## config.mk

```make
export PLATFORM = asap7
export DESIGN_NAME = encoder_8_3_seq_flat
export DESIGN_NICKNAME = d
export VERILOG_FILES = /design/src/rtl/encoder_8_3_seq_if.sv /design/src/rtl/encoder_8_3_seq.sv /design/src/flat_wrapper.sv
export SDC_FILE = /design/constraint.sdc
export NUM_CORES = 1
export LEC_CHECK = 0
export BUFFER_PORTS_ARGS = -buffer_cell BUFx2_ASAP7_75t_R
export CAP_MARGIN = 20
export CORE_UTILIZATION = 47
export CORNER = TC
export DETAILED_ROUTE_END_ITERATION = 16
export GPL_TIMING_DRIVEN = 0
export MAX_ROUTING_LAYER = M5
export PLACE_DENSITY = 0.76
export REMOVE_ABC_BUFFERS = 1
export SYNTH_ARGS = -nofsm -noshare
export SYNTH_HDL_FRONTEND = slang
export SYNTH_SLANG_ARGS = --single-unit
```

## constraint.sdc

```tcl
# times in ps, capacitances in fF
create_clock -name clk -period 230 [get_ports clk]
set_clock_uncertainty 20 [all_clocks]
set_input_delay 34.5 -clock clk [delete_from_list [all_inputs] [get_ports clk]]
set_output_delay 34.5 -clock clk [all_outputs]
set_load 0.5 [all_outputs]
```

## src/rtl/encoder_8_3_seq_if.sv

```systemverilog
// Request/code bundle for the registered 8-to-3 priority encoder.
// The slave side is the encoder; the master side is the event source plus code consumer.
interface encoder_8_3_seq_if;
    logic [7:0] req;
    logic       out_ready;
    logic [2:0] out_code;
    logic       out_valid;
    logic [7:0] pending;
    logic       dropped;

    modport slave (
        input  req,
        input  out_ready,
        output out_code,
        output out_valid,
        output pending,
        output dropped
    );

    modport master (
        output req,
        output out_ready,
        input  out_code,
        input  out_valid,
        input  pending,
        input  dropped
    );
endinterface

```

## src/rtl/encoder_8_3_seq.sv

```systemverilog
// Registered 8-to-3 priority encoder: accumulates posted request lines and hands out
// their indices one per valid/ready transfer, highest index first.
module encoder_8_3_seq (
    input  logic               clk,
    input  logic               rst,
    encoder_8_3_seq_if.slave   bus
);

    typedef enum logic [0:0] {
        EMPTY = 1'b0,
        FULL  = 1'b1
    } state_t;

    state_t     state_r;
    state_t     state_s;
    logic [7:0] pending_r;
    logic [7:0] pending_s;
    logic [2:0] out_code_r;
    logic [2:0] code_s;
    logic       dropped_r;
    logic       dropped_s;
    logic       load_s;
    logic [2:0] load_idx_s;
    logic [7:0] clr_s;

    // Index of the highest set bit; an all-zero vector is never loaded, so 0 is a safe fill.
    function automatic logic [2:0] top_index(input logic [7:0] vec);
        logic [2:0] idx;
        idx = 3'd0;
        for (int i = 0; i < 8; i++) begin
            if (vec[i]) begin
                idx = 3'(i);
            end else begin
                idx = idx;
            end
        end
        return idx;
    endfunction

    // Next-state logic: a load refills the output whenever it is free or being consumed.
    always_comb begin
        state_s = state_r;
        load_s  = 1'b0;
        case (state_r)
            EMPTY: begin
                if (|pending_r) begin
                    load_s  = 1'b1;
                    state_s = FULL;
                end else begin
                    state_s = EMPTY;
                end
            end
            FULL: begin
                if (bus.out_ready) begin
                    if (|pending_r) begin
                        load_s  = 1'b1;
                        state_s = FULL;
                    end else begin
                        state_s = EMPTY;
                    end
                end else begin
                    state_s = FULL;
                end
            end
            default: begin
                state_s = EMPTY;
            end
        endcase
    end

    // Datapath: pick the loaded bit, clear it, and merge new requests over the clear.
    always_comb begin
        load_idx_s = top_index(pending_r);
        if (load_s) begin
            clr_s  = 8'h01 << load_idx_s;
            code_s = load_idx_s;
        end else begin
            clr_s  = 8'h00;
            code_s = out_code_r;
        end
        // A re-post of the bit being loaded is not a collision: it survives as a new event.
        pending_s = (pending_r & ~clr_s) | bus.req;
        dropped_s = dropped_r | (|(bus.req & pending_r & ~clr_s));
    end

    // State, pending set, held code and sticky drop flag.
    always_ff @(posedge clk or posedge rst) begin
        if (rst) begin
            state_r    <= EMPTY;
            pending_r  <= 8'h00;
            out_code_r <= 3'd0;
            dropped_r  <= 1'b0;
        end else begin
            state_r    <= state_s;
            pending_r  <= pending_s;
            out_code_r <= code_s;
            dropped_r  <= dropped_s;
        end
    end

    assign bus.out_valid = (state_r == FULL);
    assign bus.out_code  = out_code_r;
    assign bus.pending   = pending_r;
    assign bus.dropped   = dropped_r;

endmodule

```

## src/flat_wrapper.sv

```systemverilog
// flat-port wrapper written by rule: the top's interface ports become plain ports
module encoder_8_3_seq_flat 
  (clk, rst, bus_req, bus_out_ready, bus_out_code, bus_out_valid, bus_pending, bus_dropped);
  encoder_8_3_seq_if bus_i ();
  input  logic clk;
  input  logic rst;
  input wire logic [$bits(bus_i.req)-1:0] bus_req;
  input wire logic [$bits(bus_i.out_ready)-1:0] bus_out_ready;
  output wire logic [$bits(bus_i.out_code)-1:0] bus_out_code;
  output wire logic [$bits(bus_i.out_valid)-1:0] bus_out_valid;
  output wire logic [$bits(bus_i.pending)-1:0] bus_pending;
  output wire logic [$bits(bus_i.dropped)-1:0] bus_dropped;
  assign bus_i.req = bus_req;
  assign bus_i.out_ready = bus_out_ready;
  assign bus_out_code = bus_i.out_code;
  assign bus_out_valid = bus_i.out_valid;
  assign bus_pending = bus_i.pending;
  assign bus_dropped = bus_i.dropped;
  encoder_8_3_seq u_core (.clk(clk), .rst(rst), .bus(bus_i));
endmodule
```

==> results.json <==
{
  "wl_m4_um": 10,
  "die_width_um": 6.95,
  "syn_inst": 84,
  "p_per_area_mw_per_mm2": 7350,
  "synth.distinct_cells": 22,
  "synth.top_cells.by_area": "DFFASRHQNx1, INVx1, OAI21x1",
  "synth_top_area_share_pct": 42.7,
  "min_from": "bus_req[0]",
  "rsz0062_at_grt": "true",
  "pre_cts_ws_ps": -32.8,
  "critical_path_class": "flip-flop to flip-flop",
  "r2r_start": "u_core.bus.out_valid",
  "min_path_type": "input pin to flip-flop",
  "yosysMostFrequentCell": "INVx1",
  "num_vias": 991,
  "period_share_pct": 103,
  "worstMarginPinSlew_ps": 116,
  "holdPathEnd": "u_core.bus.pending[0]",
  "ff2ff_path_depth": 4,
  "clk_pin_slew_worst_paths_ps": 24,
  "setup_ws_ps": -6.36,
  "ys_warn_count": 1,
  "worst_setup_path_start_kind": "flip-flop",
  "fmax_mhz": 4230,
  "status": "finished, violations left",
  "min_period_ps": 236,
  "multiInputGateArea_um2": 5.39,
  "p_total_mw": 0.128,
  "yosysTopAreaCell": "DFFASRHQNx1",
  "cts_tree": "built",
  "setup.worst_path.end_class": "flip-flop",
  "postPlaceCellArea_um2": 14.5,
  "async_flop_share_pct": 100,
  "fill_cells": 119,
  "core.rowCount": 18,
  "cpLargestDelayFamily": "compound AO/OA/AOI/OAI gates",
  "mappedNetlistArea_um2": 11.5,
  "dieArea_um2": 48.3,
  "fp.coreArea_um2": 23.9,
  "wirelength_um": 250,
  "yosys_most_used_dff": "DFFASRHQNx1",
  "final_cell_area_um2": 17.4,
  "cp_num_buf_inv": 0,
  "drc_errors": 0,
  "wl_per_cell_um": 1.35,
  "drv_slew": 0,
  "synth.avg_cell_area_um2": 0.137,
  "grt_pass1_wl_um": 412,
  "whs_ps": 4.65,
  "seq_area_um2": 4.93,
  "grt_util_all_layers_pct": 8.63,
  "gp_congestion": 0.526,
  "failed_checks": "setup timing",
  "drive_above_1_share_pct": 51.0,
  "cpMaxStageDelayCell": "DFFASRHQNx1",
  "grt_pass1_vias": 948,
  "synth_common_cells": "INVx1, DFFASRHQNx1, NAND2x1",
  "htreeDepth": 1,
  "grt_max_degree": 14,
  "grt_overflow": 0,
  "r2r_setup_slack_ps": -6,
  "cts_root_buf": "BUFx2",
  "cts_made_buffers": 3,
  "antenna_cells": 0,
  "layout.nets": 161,
  "synth_seq_cells": 13,
  "critPathMaxFanout": 5,
  "crit_arrival_ps": 242,
  "hold_violations": 0,
  "first_iter_violations": 0,
  "crit_chain": "OA211x2, AND5x2, OA31x2, NAND3x2",
  "reg2reg_to": "u_core.bus.dropped",
  "slowest_delay_ps": 74,
  "setup_viol": 2,
  "m2Wirelength_um": 93,
  "synth-seq-area-share_pct": 42.7,
  "area_growth_syn_to_layout_pct": 51.2,
  "p_leak_nw": 15.3,
  "fin_setup_tns_ps": -11.3,
  "ir_drop_mv": 3.38,
  "io_pins": 24,
  "max_cap_viol_count": 0,
  "drt_first_pass_iters": 1,
  "m3_length_um": 135,
  "port_buffers": 23,
  "hpwl_um": 161,
  "relSlewSlack_pct": 63.8,
  "clock_latency_ps": 42,
  "cts.sinks": 13,
  "ant_nets": 0,
  "required_ps": 235,
  "cts_max_path_buffers": 2,
  "start_util_pct": 48.3,
  "viasPerCell": 5.36,
  "holdPathStages": 4,
  "die_y_um": 6.95
}
final cells by class:
class	count	area share, %
Clock buffer	4	1.67
Inverter	24	6.35
Multi-Input combinational cell	44	30.9
Sequential cell	13	28.3
Tap cell	36	6.02
Tie cell	13	3.26
Timing Repair Buffer	51	23.5
where the power goes:
group | internal [mW] | switching [mW]
Clock | 0.0177 | 0.0224
Sequential | 0.0594 | 0.00121
Combinational | 0.0141 | 0.0134
Total | 0.0911 | 0.0371
flip-flops by register name, indices dropped and copies added (netlist names):
name,flops
u_core.bus.dropped,1
u_core.bus.pending,8
u_core.bus.out_valid,1
u_core.bus.out_code,3
routing by layer:
layer / share of wire, % / vias to the layer above / global-route usage, %
M6: 0 / 0 / -
M4: 4.0 / 17 / 1.36
M5: 4.4 / 0 / 3.04
M7: 0 / - / -
M1: - / 389 / -
M3: 54 / 46 / 13.8
M2: 37 / 539 / 14.0
metrics by stage:
| step | utilization, % | cells |
|---|---|---|
| 4_1_cts | 71.6 | 182 |
| 2_1_floorplan | - | 94 |
| 3_5_place_dp | 60.7 | 153 |
| 3_3_place_gp | 60.7 | 153 |
| 5_1_grt | 73.0 | 185 |
| 6_report | 73.0 | 185 |
what timing repair did:
item | CTS | global route
setup endpoints to repair | 5 | 9
hold buffers | 9 | 0
setup buffers | 16 | 3
resized for setup | 3 | 5
pin swaps | 6 | 0
endpoints found under the hold margin | 21 | 0
cell usage in the layout (no fill, tap or decap):
cell / n
BUFx6f: 1
INVx1: 21
OR2x2: 1
OA211x2: 3
AO21x2: 1
INVx3: 1
OA31x2: 3
OA21x2: 3
OR3x1: 2
OAI21x1: 6
DFFASRHQNx1: 13
AND3x1: 2
AND4x1: 3
TIEHIx1: 13
AND2x2: 1
AND4x2: 1
AO211x2: 2
OA22x2: 1
BUFx3: 21
BUFx2: 33
NOR2x1: 1
AND5x2: 1
NAND3x2: 1
NAND2x1: 7
INVx2: 2
AO21x1: 5
worst register-to-register path: cells and delay by family (launching register included):
kind | cells | stage delay (ps)
compound gates | 2 | 78
flops | 1 | 74
simple gates | 2 | 48
cell families (layout without fill, tap and decap cells):
family	Yosys count	count (layout)	share of synthesized area, %
other cells	1	13	0.379
compound gates	24	24	27.4
simple gates	20	20	17.8
buf+inv	26	79	11.6
flops	13	13	42.7
worst max path at each step:
stage,startpoint,endpoint,slack (ps),cells past startpoint
floorplan,u_core.bus.pending[6],u_core.bus.dropped,-22,4
global placement,u_core.bus.pending[6],u_core.bus.dropped,-32,4
detailed placement,u_core.bus.pending[6],u_core.bus.dropped,-33,4
CTS,u_core.bus.pending[7],u_core.bus.dropped,-6,5
global route,u_core.bus.pending[5],u_core.bus.dropped,-11,4
finish,u_core.bus.out_valid,u_core.bus.dropped,-6,4
Note: power is estimated with default switching activity, not from simulation.
